File: config.mk
export PLATFORM = ihp-sg13g2
export DESIGN_NAME = wb_queue
export DESIGN_NICKNAME = d
export VERILOG_FILES = /design/src/rtl/wb_queue.sv
export SDC_FILE = /design/constraint.sdc
export NUM_CORES = 1
export LEC_CHECK = 0
export BUFFER_PORTS_ARGS = -buffer_cell sg13g2_buf_4
export CAP_MARGIN = 20
export CORE_ASPECT_RATIO = 1.2
export CORE_MARGIN = 20
export CORE_UTILIZATION = 45
export CTS_CLUSTER_SIZE = 6
export DETAILED_ROUTE_END_ITERATION = 6
export GPL_ROUTABILITY_DRIVEN = 0
export GPL_TIMING_DRIVEN = 0
export PLACE_DENSITY = 0.75
export SYNTH_ARGS = -nofsm -noshare
export SYNTH_HDL_FRONTEND = slang
export SYNTH_SLANG_ARGS = --single-unit
File: constraint.sdc
create_clock -name clk -period 3.8 [get_ports clk]
set_input_delay 0.76 -clock clk [delete_from_list [all_inputs] [get_ports clk]]
set_output_delay 0.76 -clock clk [all_outputs]
set_load 0.01 [all_outputs]
File: src/rtl/wb_queue.sv
// wb_queue: circular write-back queue feeding a single register-file write port,
// with youngest-entry forwarding lookups for two decode-stage source registers.
`default_nettype none

module wb_queue #(
  parameter int DEPTH = 4
) (
  input  logic                     clk,
  input  logic                     rst,
  input  logic                     in_valid,
  output logic                     in_ready,
  input  logic [4:0]               in_rd,
  input  logic [31:0]              in_wd,
  input  logic                     gpr_stall,
  output logic                     gpr_we,
  output logic [4:0]               gpr_rd,
  output logic [31:0]              gpr_wd,
  input  logic [4:0]               q_rs,
  input  logic [4:0]               q_rt,
  output logic                     hit_a,
  output logic                     hit_b,
  output logic [31:0]              fwd_a,
  output logic [31:0]              fwd_b,
  output logic [$clog2(DEPTH):0]   count
);

  localparam int AW = $clog2(DEPTH);
  localparam int CW = AW + 1;

  logic [4:0]    rd_mem [DEPTH];
  logic [31:0]   wd_mem [DEPTH];
  logic [AW-1:0] head;
  logic [AW-1:0] tail;
  logic          push;
  logic          pop;

  assign in_ready = (count < CW'(DEPTH));
  // Writes to r0 complete the handshake but are never stored.
  assign push     = in_valid && in_ready && (in_rd != 5'd0);
  assign gpr_we   = (count != '0) && !gpr_stall;
  assign pop      = gpr_we;
  assign gpr_rd   = gpr_we ? rd_mem[head] : 5'd0;
  assign gpr_wd   = gpr_we ? wd_mem[head] : 32'd0;

  always_ff @(posedge clk or negedge rst) begin
    if (!rst) begin
      head  <= '0;
      tail  <= '0;
      count <= '0;
    end else begin
      if (push) tail <= tail + AW'(1);
      if (pop)  head <= head + AW'(1);
      if (push && !pop)
        count <= count + CW'(1);
      else if (pop && !push)
        count <= count - CW'(1);
    end
  end

  // Entry payload needs no reset; validity comes from head/count alone.
  always_ff @(posedge clk) begin
    if (push) begin
      rd_mem[tail] <= in_rd;
      wd_mem[tail] <= in_wd;
    end
  end

  // Walk oldest to youngest so the last match wins.
  always_comb begin
    hit_a = 1'b0;
    hit_b = 1'b0;
    fwd_a = 32'd0;
    fwd_b = 32'd0;
    for (int k = 0; k < DEPTH; k++) begin
      if (CW'(k) < count) begin
        if ((q_rs != 5'd0) && (rd_mem[head + AW'(k)] == q_rs)) begin
          hit_a = 1'b1;
          fwd_a = wd_mem[head + AW'(k)];
        end
        if ((q_rt != 5'd0) && (rd_mem[head + AW'(k)] == q_rt)) begin
          hit_b = 1'b1;
          fwd_b = wd_mem[head + AW'(k)];
        end
      end
    end
  end

endmodule

`default_nettype wire

* Word level (Yosys, flattened, before mapping)
Memory sizes are Yosys's and may differ from the RTL's.
Index checks and enable logic that the tools add are counted.
** Storage, ports and cells
- Register bits :: 7
- Bits in writable memories :: 148
- Input port bits :: 51
- Output and inout port bits :: 108
- Word-level logic and storage cells :: 83
- Memories :: 2
** Memory list
- wd_mem :: depth 4, bits a word 32, rd ports 4, clocked after Yosys merged registers in 0, wr ports 1, line 31 : logic [31:0] wd_mem [DEPTH];
- rd_mem :: depth 4, bits a word 5, rd ports 4, clocked after Yosys merged registers in 0, wr ports 1, line 30 : logic [4:0] rd_mem [DEPTH];
** Operators by class
- Add/subtract/negate cells :: 6
- $lt $le $gt $ge :: 5
- Eq/ne operators :: 8
- Mux-type cells :: 38
- Reduce and logical (&&, ||, !) cells :: 21
** Operator list (count)
- 32-bit two-way mux :: 17
- 5-bit == test :: 8
- 1-bit two-way mux :: 18
- 5-bit nonzero test :: 3
- 1-bit logical AND :: 13
- 1-bit by 3-bit < comparator with 1-bit output, first input constant :: 2
- 2-bit by 3-bit < comparator with 1-bit output, first input constant :: 2
- 3-bit two-way mux :: 2
- 5-bit two-way mux :: 1
- 2-bit by 1-bit adder with 2-bit output, second input constant :: 2
- 2-bit adder, second input constant :: 2
- 3-bit by 1-bit adder with 3-bit output, second input constant :: 1
- 1-bit logical NOT :: 3
- 3-bit < comparator, second input constant :: 1
- 3-bit nonzero test :: 1
- 3-bit by 1-bit subtractor with 3-bit output, second input constant :: 1
- 2-bit nonzero test :: 1

* Depth between registers and ports, before layout
Gate-level depths: netlist of run 1.
An unclocked memory read counts as a cell.
- Depth after elaboration :: 11
- Depth in mapped cells :: 12
- Mapped depth without buffers :: 6

* Least setup slack after synthesis of run 1
Ideal clock, no wire load.
- Path type :: input to output
- Start :: in q_rs[3]
- End :: out fwd_a[22]
- Data arrival time :: 1.855 ns
- Required time :: 3.040 ns
- Path slack :: 1.185 ns
- Stages :: 9
- Path buffers :: 3
- Path through :: buf_8 nor4_2 a21o_1 a221oi_1 nand4_1 buf_8 buf_16 mux2_1 a221oi_1
** On the way
- Word-level cells in the longest chain between the ends :: 10
- Elaborated cells between the ends (all ways) :: 17
- Those cells by class :: eq/ne: 4; mux: 8; reduce/logical: 5
** RTL lines
- start: declaration :: line 18 : input logic [4:0] q_rs,
- 5-bit == test or 5-bit nonzero test (tied branches) :: line 76 : if ((q_rs != 5'd0) && (rd_mem[head + AW'(k)] == q_rs)) begin
- 1-bit logical AND :: line 76
- 32-bit two-way mux :: line 76
- 32-bit two-way mux :: line 75 : if (CW'(k) < count) begin
- 32-bit two-way mux :: line 76
- 32-bit two-way mux :: line 75
- 32-bit two-way mux :: line 76
- 32-bit two-way mux :: line 75
- 32-bit two-way mux :: line 76
- 32-bit two-way mux * :: line 75
- end: declaration :: line 22 : output logic [31:0] fwd_a,
Mark *: on every way between the ends. The rest lies on a longest branch, timed or not.

* Final worst setup path of run 1
- Start :: reg head[0]
- End :: out fwd_a[21]
** On the way
- Word-level cells in the longest chain between the ends :: 11
- Elaborated cells between the ends (all ways) :: 21
- Those cells by class :: add/sub: 3; eq/ne: 4; mux: 8; reduce/logical: 4; memory: 2
** RTL lines
- start: declaration :: line 32 : logic [AW-1:0] head;
- start signal: assignment :: line 52 : if (pop) head <= head + AW'(1);
- parallel branches: the longest is 10 deep, another holds memory 4 x 5 bit
- 32-bit two-way mux * :: line 75
Mark *: on every way between the ends.

==> load_flow_metrics.sql, run 1 <==
INSERT INTO impl_metrics (metric_group, metric, value, unit) VALUES
('yosys', 'synth_area_leader_cell', 'sg13g2_dfrbpq_1', ''),
('timing', 'final.period_utilization', '97.88', '%'),
('run_status', 'run_status', 'finished, violations left', ''),
('finish', 'total_inserted_antenna_cells', '0', ''),
('clocking', 'cts_hold_repair.buffers', '0', ''),
('finish', 'multi_input_area', '14410', 'sq um'),
('clocking', 'max_h_tree_level', '5', ''),
('finish', 'fillerInstances', '2838', ''),
('timing', 'clock_skew', '0.01276', 'ns'),
('die', 'core_region_area', '54460', 'sq um'),
('worst_hold_path', 'min_delay_path_depth', '1', ''),
('die', 'die_width', '255.3', 'microns'),
('power', 'power.density', '459.2', 'nW/um^2'),
('clocking', 'cts.clk_slew.worst_paths', '0.03', 'ns'),
('critical_path', 'cp_data_required_time', '3.04', 'ns'),
('timing', 'max_fanout_violation_count', '1', ''),
('yosys', 'yosys.area_share.xor_xnor', '2.261', '%'),
('critical_path', 'critPathCaptureType', 'primary output', ''),
('grt', 'antenna_found_initial', '0', ''),
('critical_path', 'critPathLaunch', 'head[0]', ''),
('clocking', 'clock_tree_from_tritoncts', 'built', ''),
('critical_path', 'rr_startpoint', 'head[1]', ''),
('die', 'die_height', '298.4', 'microns'),
('route', 'detail_route.drc_violations', '0', ''),
('yosys', 'synth-simple-area-share', '12.94', '%'),
('yosys', 'synth_mux_area_share', '32.95', '%'),
('route', 'detailedRoute.firstPassIterationCount', '5', ''),
('timing', 'fin_tns_setup', '0', 'ns'),
('route', 'routed_wl', '70.15', 'mm'),
('clocking', 'numCtsBuffers', '49', ''),
('timing', 'achievable-frequency', '268.9', 'MHz'),
('placed_design', 'buffer_ports.inserted', '143', ''),
('yosys', 'main_combinational_cell_family_by_area_after_synthesis', 'multiplexers', ''),
('power', 'post-layout-total-power', '14.11', 'mW'),
('finish', 'seqCellArea', '7593', 'sq um'),
('yosys', 'ys_ff_latch', '155', ''),
('yosys', 'yosysUniqueCellTypes', '35', ''),
('clocking', 'cts.path.max_buffers', '3', ''),
('yosys', 'post_synth_instance_area', '25040', 'sq um'),
('clocking', 'cts_root_buf', 'sg13g2_buf_8', ''),
('yosys', 'synth_top_area_share', '30.33', '%'),
('timing', 'final.hold.worst_slack', '0.3432', 'ns'),
('die', 'floorplan.initialDensity', '45.97', '%'),
('grt', 'global_route.usage.total', '11.97', '%'),
('worst_hold_path', 'whs_endpoint', 'wd_mem[2][19]', ''),
('critical_path', 'ff2ff_path_depth', '12', ''),
('timing', 'timing_worst_slew_pin_value', '0.4929', 'ns'),
('critical_path', 'critPathLaunchType', 'flop', ''),
('yosys', 'synth_most_common_cell', 'sg13g2_mux2_1', ''),
('critical_path', 'regToRegEndpoint', 'head[1]', ''),
('critical_path', 'reg2reg_setup_slack', '1.63', 'ns'),
('die', 'die_area', '76180', 'sq um'),
('run_status', 'failed_checks', 'max-fanout violations', ''),
('placed_design', 'detailedPlacementHpwl', '55.56', 'mm'),
('yosys', 'ys.warnings.count', '1', ''),
('critical_path', 'crit_path_max_fanout', '8', ''),
('timing', 'finalWorstPathRequiredPeriod', '3.719', 'ns'),
('critical_path', 'timing_worst_setup_path_type', 'reg2out', ''),
('finish', 'layout-area-overhead-vs-synth', '22.72', '%'),
('grt', 'grt_overflow_total', '0', ''),
('route', 'wirelength_metal2', '32.93', 'mm'),
('yosys', 'post_synth_inst_count', '1332', ''),
('grt', 'grt_pass1_wl', '102.7', 'mm'),
('route', 'detailroute.wirelength.metal3', '29.99', 'mm'),
('route', 'route.detailed.wl_per_inst', '38.86', 'microns'),
('grt', 'grt_pass1_vias', '12890', ''),
('finish', 'finish.net_count', '1853', ''),
('timing', 'finalMaxSlewViolations', '0', ''),
('critical_path', 'cp_data_arrival_time', '2.96', 'ns'),
('die', 'num_rows', '67', ''),
('clocking', 'clock_latency', '0.39', 'ns');
==> cells in the final DEF, fill, tap and decap left out, drive strengths merged <==
master / netlist / final
dfrbpq: 155 / 155
nor3: 6 / 6
nor2b: 2 / 2
nand4: 37 / 37
buf: 187 / 508
nor2: 103 / 103
or3: 2 / 2
xor2: 19 / 19
xnor2: 20 / 20
mux2: 276 / 276
or4: 3 / 3
a22oi: 1 / 1
a21o: 34 / 34
tiehi: 1 / 148
and4: 33 / 33
a221oi: 67 / 67
mux4: 84 / 84
inv: 36 / 41
o21ai: 67 / 67
nor4: 38 / 38
a21oi: 35 / 35
nand2: 74 / 74
and2: 40 / 40
nand3: 4 / 4
nand2b: 2 / 2
or2: 6 / 6
==> area by class of cell <==
type,instances,share of cell area (%)
Clock inverter,5,0.08858
Tie cell,148,3.496
Sequential cell,155,24.72
Clock buffer,49,4.896
Buffer,187,9.231
Timing Repair Buffer,272,10.02
Inverter,36,0.6555
Multi-Input combinational cell,953,46.90
==> repair_timing <==
item                                   CTS  global route
pin swaps                                4             5
setup buffers                            1             3
setup endpoints to repair               64            33
resized for setup                       19             7
endpoints found under the hold margin    0             0
==> flip-flops by register name, summed over array words and instances (netlist names) <==
| register | count |
|---|---|
| tail | 2 |
| rd_mem | 20 |
| wd_mem | 128 |
| count | 3 |
| head | 2 |
==> routing by layer <==
layer | track usage, % | part of all wire [%]
Metal3 | 18.20 | 43
Metal5 | 0.01811 | 0.17
Metal4 | 2.013 | 10
Metal2 | 29.02 | 47
==> worst max path at each step <==
stage / endpoint / slack [ns] / cells after the start
finish: fwd_a[21] / 0.08 / 15
global route: fwd_a[21] / 0.006 / 15
CTS: fwd_a[21] / 0.01 / 15
detailed placement: fwd_a[22] / -0.38 / 15
global placement: fwd_a[21] / 0.67 / 10
floorplan: fwd_a[22] / 1.18 / 9
==> per-stage QoR <==
stage / util, % / cells / cell area [sq um] / setup slack (ns)
3_3_place_gp: 51.74 / 1622 / 28180 / 0.6721
2_1_floorplan: - / 1479 / 26100 / 1.185
4_1_cts: 56.32 / 1802 / 30670 / 0.01121
3_5_place_dp: 53.40 / 1747 / 29080 / -0.3809
6_report: 56.41 / 1805 / 30720 / 0.08068
5_1_grt: 56.41 / 1805 / 30720 / 0.005842
==> critical path, cell delays in order (launching register included) <==
cell and delay (ns):
sg13g2_dfrbpq_1 0.21, sg13g2_buf_16 0.10, sg13g2_buf_16 0.07, sg13g2_buf_4 0.14, sg13g2_buf_16 0.10, sg13g2_buf_4 0.13
sg13g2_mux4_1 0.19, sg13g2_xor2_1 0.12, sg13g2_nor4_2 0.22, sg13g2_buf_8 0.15, sg13g2_buf_4 0.10, sg13g2_buf_2 0.13
sg13g2_nand4_1 0.21, sg13g2_mux2_1 0.17, sg13g2_a221oi_1 0.31, sg13g2_buf_4 0.20
==> cell families after synthesis <==
logic type | after synthesis
simple gates | 350
compound gates | 204
other cells | 1
buf+inv | 223
mux | 360
xor+xnor | 39
flops | 155
==> power breakdown <==
group          switching, mW  internal (mW)
Clock                  0.617           1.25
Combinational           4.03           4.38
Sequential             0.492           3.33
Total                   5.14           8.97
No activity file was read; power rests on OpenSTA's default activity.
==> run 2, diff against run 1 <==
==> constraint.sdc (replaced) <==
create_clock -name clk -period 3.5 [get_ports clk]
set_input_delay 0.7 -clock clk [delete_from_list [all_inputs] [get_ports clk]]
set_output_delay 0.7 -clock clk [all_outputs]
set_load 0.01 [all_outputs]
==> run 2 against run 1 <==
- the run still ends with max-fanout violations unresolved
- combinational power grew 9.5%
- sequential share of layout area decreased by 0.089 points
- first-iteration DRC count fell by 5.7%
- wire length rose by 0.30%
- non-clock buffer count increased by 4
- largest cell class unchanged
==> load_flow_metrics.sql, run 2 (synthesized netlist as in run 1, its figures left out) <==
INSERT INTO impl_metrics (metric_group, metric, value, unit) VALUES
('timing', 'finalMaxSlewViolations', '0', ''),
('finish', 'layout-area-overhead-vs-synth', '23.22', '%'),
('finish', 'register_with_the_highest_flop_count', 'wd_mem', ''),
('clocking', 'max_h_tree_level', '5', ''),
('clocking', 'numCtsBuffers', '49', ''),
('route', 'routed_wl', '70.36', 'mm'),
('grt', 'antenna_found_initial', '0', ''),
('clocking', 'cts_hold_repair.buffers', '0', ''),
('route', 'detail_route.drc_violations', '0', ''),
('power', 'power.density', '499.3', 'nW/um^2'),
('critical_path', 'critPathLaunchType', 'flop', ''),
('route', 'route.detailed.wl_per_inst', '38.89', 'microns'),
('timing', 'fin_tns_setup', '0', 'ns'),
('finish', 'fillerInstances', '2822', ''),
('run_status', 'run_status', 'finished, violations left', ''),
('power', 'power_leakage', '1736', 'nW'),
('critical_path', 'timing_worst_setup_path_type', 'reg2out', ''),
('timing', 'clock_skew', '0.01192', 'ns'),
('placed_design', 'detailedPlacementHpwl', '55.56', 'mm'),
('finish', 'finish.net_count', '1857', ''),
('run_status', 'failed_checks', 'max-fanout violations', ''),
('timing', 'final-hold-violation-count', '0', ''),
('route', 'vias_per_cell', '7.105', ''),
('finish', 'total_inserted_antenna_cells', '0', ''),
('die', 'floorplan.initialDensity', '45.97', '%'),
('route', 'drt_iter0_markers', '1063', ''),
('critical_path', 'critPathCaptureType', 'primary output', ''),
('finish', 'drive_gt1_share', '21.39', '%'),
('route', 'detailedRoute.firstPassIterationCount', '5', ''),
('grt', 'grt_pass1_wl', '102.9', 'mm'),
('route', 'antenna_violating_nets_post_route', '0', ''),
('die', 'die_height', '298.4', 'microns'),
('clocking', 'clock_tree_from_tritoncts', 'built', ''),
('clocking', 'cts.path.max_buffers', '3', ''),
('grt', 'grt_overflow_total', '0', ''),
('timing', 'max_fanout_violation_count', '1', ''),
('finish', 'layout_common_cells', 'sg13g2_mux2_1 (253), sg13g2_buf_4 (163), sg13g2_buf_1 (159)', ''),
('clocking', 'clock_latency', '0.39', 'ns'),
('power', 'vdd.ir_drop.worst', '8.582', 'mV'),
('timing', 'timing_worst_slew_pin_value', '0.5204', 'ns'),
('timing', 'finalWorstPathRequiredPeriod', '3.431', 'ns'),
('timing', 'final.period_utilization', '98.04', '%'),
('power', 'post-layout-total-power', '15.40', 'mW'),
('route', 'routed-via-count', '12850', ''),
('finish', 'layout_commonest_cell', 'sg13g2_mux2_1', ''),
('critical_path', 'cp_data_required_time', '2.80', 'ns'),
('placed_design', 'buffer_ports.inserted', '143', ''),
('die', 'die_width', '255.3', 'microns'),
('die', 'core_region_area', '54460', 'sq um'),
('die', 'n_tap_cell', '0', ''),
('timing', 'achievable-frequency', '291.4', 'MHz'),
('worst_hold_path', 'hold_class', 'reg2reg', ''),
('die', 'num_rows', '67', ''),
('grt', 'largest_net_degree_at_the_start_of_global_routing', '17', ''),
('grt', 'global_route.usage.total', '12.00', '%'),
('finish', 'reg_top3', 'wd_mem (128), rd_mem (20), count (3)', ''),
('die', 'die_area', '76180', 'sq um'),
('finish', 'max_ffs_per_register', '128', ''),
('grt', 'grt_pass1_vias', '12920', ''),
('timing', 'worst_slew_margin_rel', '79.25', '%'),
('critical_path', 'crit_path_max_fanout', '8', ''),
('die', 'boundaryPins', '159', ''),
('clocking', 'clock_sinks', '155', ''),
('clocking', 'cts_root_buf', 'sg13g2_buf_8', ''),
('timing', 'count_of_final_setup_violators', '0', ''),
('clocking', 'cts.clk_slew.worst_paths', '0.03', 'ns'),
('critical_path', 'cp_data_arrival_time', '2.73', 'ns'),
('flow_run', 'maxCapViolCount', '0', '');
==> run 2: what timing repair did <==
action,4_1_cts,5_1_grt
endpoints found under the setup margin,83,61
setup buffers,6,2
pin swaps,5,8
resized for setup,35,13
==> run 2: where the power goes <==
group | switching (mW) | internal [mW] | total [mW]
clock network | 0.670 | 1.36 | 2.03
logic | 4.40 | 4.81 | 9.21
registers | 0.536 | 3.62 | 4.16
total | 5.61 | 9.79 | 15.4
==> run 2: layout make-up <==
type,instances,area (sq um),share of cell area [%]
Multi-Input combinational cell,953,14410,46.72
Sequential cell,155,7597,24.63
Timing Repair Buffer,276,3195,10.36
Buffer,187,2838,9.199
Clock buffer,49,1504,4.876
Tie cell,148,1074,3.482
Inverter,36,201.4,0.6529
Clock inverter,5,27.22,0.08822
==> run 2: final timing paths <==
| path | from | to | slack [ns] | depth (start not counted) |
|---|---|---|---|---|
| max reg2reg | count[2] | wd_mem[2][0] | 1.48 | 10 |
| min reg2reg | wd_mem[3][12] | wd_mem[3][12] | 0.34 | 1 |
| min in group asynchronous | rst | head[0] | 0.54 | 1 |
| max | head[0] | fwd_a[21] | 0.07 | 13 |
| max in group asynchronous | rst | tail[0] | 2.93 | 1 |
| min | wd_mem[3][12] | wd_mem[3][12] | 0.34 | 1 |
==> run 2: critical path: stages, from the launching register on <==
cell             delay [ns]
sg13g2_dfrbpq_2        0.20
sg13g2_buf_16          0.09
sg13g2_buf_16          0.07
sg13g2_buf_8           0.09
sg13g2_mux4_1          0.17
sg13g2_or2_1           0.12
sg13g2_a221oi_1        0.32
sg13g2_nand4_1         0.23
sg13g2_buf_8           0.15
sg13g2_buf_16          0.08
sg13g2_buf_2           0.14
sg13g2_mux2_1          0.15
sg13g2_a221oi_1        0.32
sg13g2_buf_4           0.20
==> run 2: routing by layer <==
layer	global-route usage [%]	vias to the layer above	routed length, microns
Metal5	0.01811	-	133
Metal3	18.25	881	30020
Metal4	2.007	39	7216
Metal2	29.06	5968	32990
Metal1	-	5965	-
==> run 2: per-stage QoR <==
step                      instance area [sq um]  hold WS [ns]  cells  worst slack [ns]  util, %
after CTS                                 30780        0.3461   1807          0.004407    56.52
final                                     30850        0.3428   1809           0.06858    56.64
after floorplan                           26100        0.3186   1479             1.005        -
after global placement                    28180        0.3299   1622            0.4921    51.74
after detailed placement                  29080        0.3361   1747           -0.6209    53.40
after global routing                      30850        0.3556   1809         -0.008070    56.64
==> run 3, diff against run 2 <==
--- a/config.mk
+++ b/config.mk
@@ -15,6 +15,7 @@
 export GPL_ROUTABILITY_DRIVEN = 0
 export GPL_TIMING_DRIVEN = 0
 export PLACE_DENSITY = 0.75
+export REMOVE_ABC_BUFFERS = 1
 export SYNTH_ARGS = -nofsm -noshare
 export SYNTH_HDL_FRONTEND = slang
 export SYNTH_SLANG_ARGS = --single-unit
==> run 3 against run 2 <==
- the run still ends with max-fanout violations unresolved
- cell area down 6.7%
- non-clock buffer count down 99
- wire length down 2.5%
- combinational power down 11%
- sequential share of layout area up 1.8 points
- critical path depth down 2
- core utilization down 3.8 points
- clock skew down 0.0051 ns
- power down 6.5%
- via count down 2.4%
- worst hold slack worse by 0.021 ns
- largest cell class unchanged
- highest routed layer unchanged
==> load_flow_metrics.sql, run 3 (synthesized netlist as in run 1, its figures left out) <==
INSERT INTO impl_metrics (metric_group, metric, value, unit) VALUES
('critical_path', 'critPathCaptureType', 'primary output', ''),
('flow_run', 'maxCapViolCount', '0', ''),
('die', 'core_region_area', '54460', 'sq um'),
('finish', 'finish.net_count', '1758', ''),
('clocking', 'numCtsBuffers', '49', ''),
('critical_path', 'timing_worst_setup_path_type', 'reg2out', ''),
('clocking', 'cts_hold_repair.buffers', '0', ''),
('power', 'vdd.ir_drop.worst', '8.927', 'mV'),
('grt', 'globalRoutemetal2Util', '27.73', '%'),
('grt', 'gr-usage-metal4', '1.643', '%'),
('grt', 'largest_net_degree_at_the_start_of_global_routing', '17', ''),
('finish', 'reg_top3', 'wd_mem (128), rd_mem (20), count (3)', ''),
('route', 'wirelength_metal2', '31.39', 'mm'),
('critical_path', 'setup.worst_path.end', 'fwd_b[31]', ''),
('grt', 'grt_overflow_total', '0', ''),
('finish', 'drive_gt1_share', '16.78', '%'),
('critical_path', 'rr_startpoint', 'count[2]', ''),
('route', 'metal4_length', '6.571', 'mm'),
('critical_path', 'crit_path_max_fanout', '8', ''),
('power', 'power_leakage', '1809', 'nW'),
('critical_path', 'cp_data_required_time', '2.80', 'ns'),
('timing', 'achievable-frequency', '292.9', 'MHz'),
('timing', 'worst_slew_margin_rel', '84.33', '%'),
('route', 'vias_per_cell', '7.333', ''),
('route', 'route.detailed.wl_per_inst', '40.10', 'microns'),
('clocking', 'cts.clk_slew.worst_paths', '0.03', 'ns'),
('timing', 'count_of_final_setup_violators', '0', ''),
('critical_path', 'ff2ff_path_depth', '7', ''),
('route', 'detailroute.wirelength.metal3', '30.38', 'mm'),
('critical_path', 'regToRegEndpoint', 'wd_mem[2][31]', ''),
('timing', 'finalMaxSlewViolations', '0', ''),
('grt', 'global_route.usage.total', '11.61', '%'),
('finish', 'finish.utilization', '52.86', '%'),
('finish', 'layout-area-overhead-vs-synth', '14.99', '%'),
('finish', 'register_with_the_highest_flop_count', 'wd_mem', ''),
('power', 'power.density', '500.1', 'nW/um^2'),
('route', 'routed_wl', '68.58', 'mm'),
('finish', 'fillerInstances', '2963', ''),
('clocking', 'clock_tree_from_tritoncts', 'built', ''),
('critical_path', 'critPathLaunch', 'head[0]', ''),
('grt', 'antenna_found_initial', '0', ''),
('die', 'die_area', '76180', 'sq um'),
('finish', 'layout_common_cells', 'sg13g2_mux2_1 (253), sg13g2_buf_4 (170), sg13g2_buf_1 (163)', ''),
('die', 'boundaryPins', '159', ''),
('die', 'num_rows', '67', ''),
('timing', 'finalWorstPathRequiredPeriod', '3.414', 'ns'),
('critical_path', 'reg2reg_setup_slack', '1.41', 'ns'),
('route', 'drt_iter0_markers', '1161', ''),
('grt', 'gr-max-usage-layer', 'Metal2', ''),
('die', 'die_height', '298.4', 'microns'),
('clocking', 'max_h_tree_level', '5', ''),
('clocking', 'clock_sinks', '155', ''),
('die', 'n_tap_cell', '0', ''),
('critical_path', 'critPathLaunchType', 'flop', ''),
('clocking', 'cts_root_buf', 'sg13g2_buf_8', ''),
('timing', 'timing_worst_slew_pin_value', '0.3928', 'ns'),
('finish', 'layout_commonest_cell', 'sg13g2_mux2_1', ''),
('route', 'detail_route.drc_violations', '0', ''),
('grt', 'grt_pass1_wl', '99.69', 'mm'),
('route', 'routed-via-count', '12540', ''),
('route', 'detailedRoute.firstPassIterationCount', '5', ''),
('run_status', 'run_status', 'finished, violations left', ''),
('placed_design', 'dpl.cell_count', '1652', ''),
('timing', 'final.period_utilization', '97.55', '%'),
('placed_design', 'buffer_ports.inserted', '158', ''),
('die', 'die_width', '255.3', 'microns'),
('timing', 'clock_skew', '0.006818', 'ns'),
('clocking', 'cts.path.max_buffers', '3', ''),
('clocking', 'clock_latency', '0.37', 'ns'),
('finish', 'max_ffs_per_register', '128', ''),
('placed_design', 'detailedPlacementHpwl', '52.03', 'mm'),
('timing', 'max_fanout_violation_count', '1', ''),
('route', 'antenna_violating_nets_post_route', '0', ''),
('die', 'floorplan.initialDensity', '45.97', '%'),
('critical_path', 'cp_data_arrival_time', '2.71', 'ns'),
('finish', 'total_inserted_antenna_cells', '0', ''),
('finish', 'instances_no_fill', '1710', ''),
('worst_hold_path', 'hold_class', 'reg2reg', ''),
('timing', 'final-hold-violation-count', '0', ''),
('run_status', 'failed_checks', 'max-fanout violations', ''),
('grt', 'grt_pass1_vias', '12380', ''),
('grt', 'gr-usage-metal3', '18.15', '%');
## run 3: cell types whose count changed in the layout (fill, tap and decap cells not counted), moves of 4 or more
cell	change
sg13g2_buf_1	+4
sg13g2_buf_16	-18
sg13g2_buf_2	-55
sg13g2_buf_4	+7
sg13g2_buf_8	-37
## run 3: final cells by class
cell class	instances	area, sq um	share of cell area, %
inverters	36	201.4	0.6996
multi-input cells	953	14410	50.05
clock inverters	5	27.22	0.09454
tie cells	148	1074	3.731
repair buffers	364	3975	13.81
clock buffers	49	1504	5.225
flip-flops and latches	155	7597	26.39
## run 3: routing by layer
| layer | part of all wire, % | up-vias |
|---|---|---|
| Metal1 | - | 5776 |
| Metal2 | 46 | 5848 |
| Metal3 | 44 | 879 |
| Metal4 | 9.6 | 37 |
| Metal5 | 0.35 | - |
## run 3: how the worst min path moves through the flow
stage          startpoint      end  slack, ns  cells past startpoint
2_1_floorplan     tail[1]  tail[1]       0.28                      1
3_3_place_gp      tail[1]  tail[1]       0.29                      1
3_5_place_dp      tail[0]  tail[0]       0.30                      1
4_1_cts           tail[0]  tail[0]       0.31                      1
5_1_grt           tail[1]  tail[1]       0.33                      1
6_report          tail[0]  tail[0]       0.32                      1
## run 3: stage by stage
step | hold WS, ns | cell area (sq um) | power [mW] | setup WS, ns | setup TNS (ns)
6_report | 0.3218 | 28790 | 14.40 | 0.08571 | 0
5_1_grt | 0.3340 | 28790 | 15.04 | -0.04016 | -0.06554
4_1_cts | 0.3136 | 28670 | 14.19 | 0.01237 | 0
3_5_place_dp | 0.3026 | 27030 | 12.09 | -0.6945 | -21.70
3_3_place_gp | 0.2921 | 25560 | 12.75 | -6.918 | -662.05
2_1_floorplan | 0.2820 | 23270 | 10.84 | -3.530 | -265.74
## run 3: worst max-delay path, stage by stage (launching register included)
cell and delay (ns):
sg13g2_dfrbpq_2 0.23, sg13g2_buf_2 0.14, sg13g2_buf_4 0.16, sg13g2_mux4_1 0.28, sg13g2_xnor2_1 0.11, sg13g2_nand4_1 0.17, sg13g2_nor4_1 0.28, sg13g2_buf_4 0.22
sg13g2_buf_1 0.19, sg13g2_nor2_1 0.08, sg13g2_a221oi_1 0.30, sg13g2_buf_4 0.19
## run 3: power by group
part | switching (mW) | internal, mW | total [mW]
Clock | 0.643 | 1.36 | 2.00
Combinational | 4.10 | 4.06 | 8.16
Sequential | 0.613 | 3.62 | 4.24
## run 3: timing repair
action                     4_1_cts  5_1_grt
gates cloned                     0        0
pin swaps                        5        5
setup endpoints to repair       74       55
gates resized for setup         40       25
setup buffers                    7        6
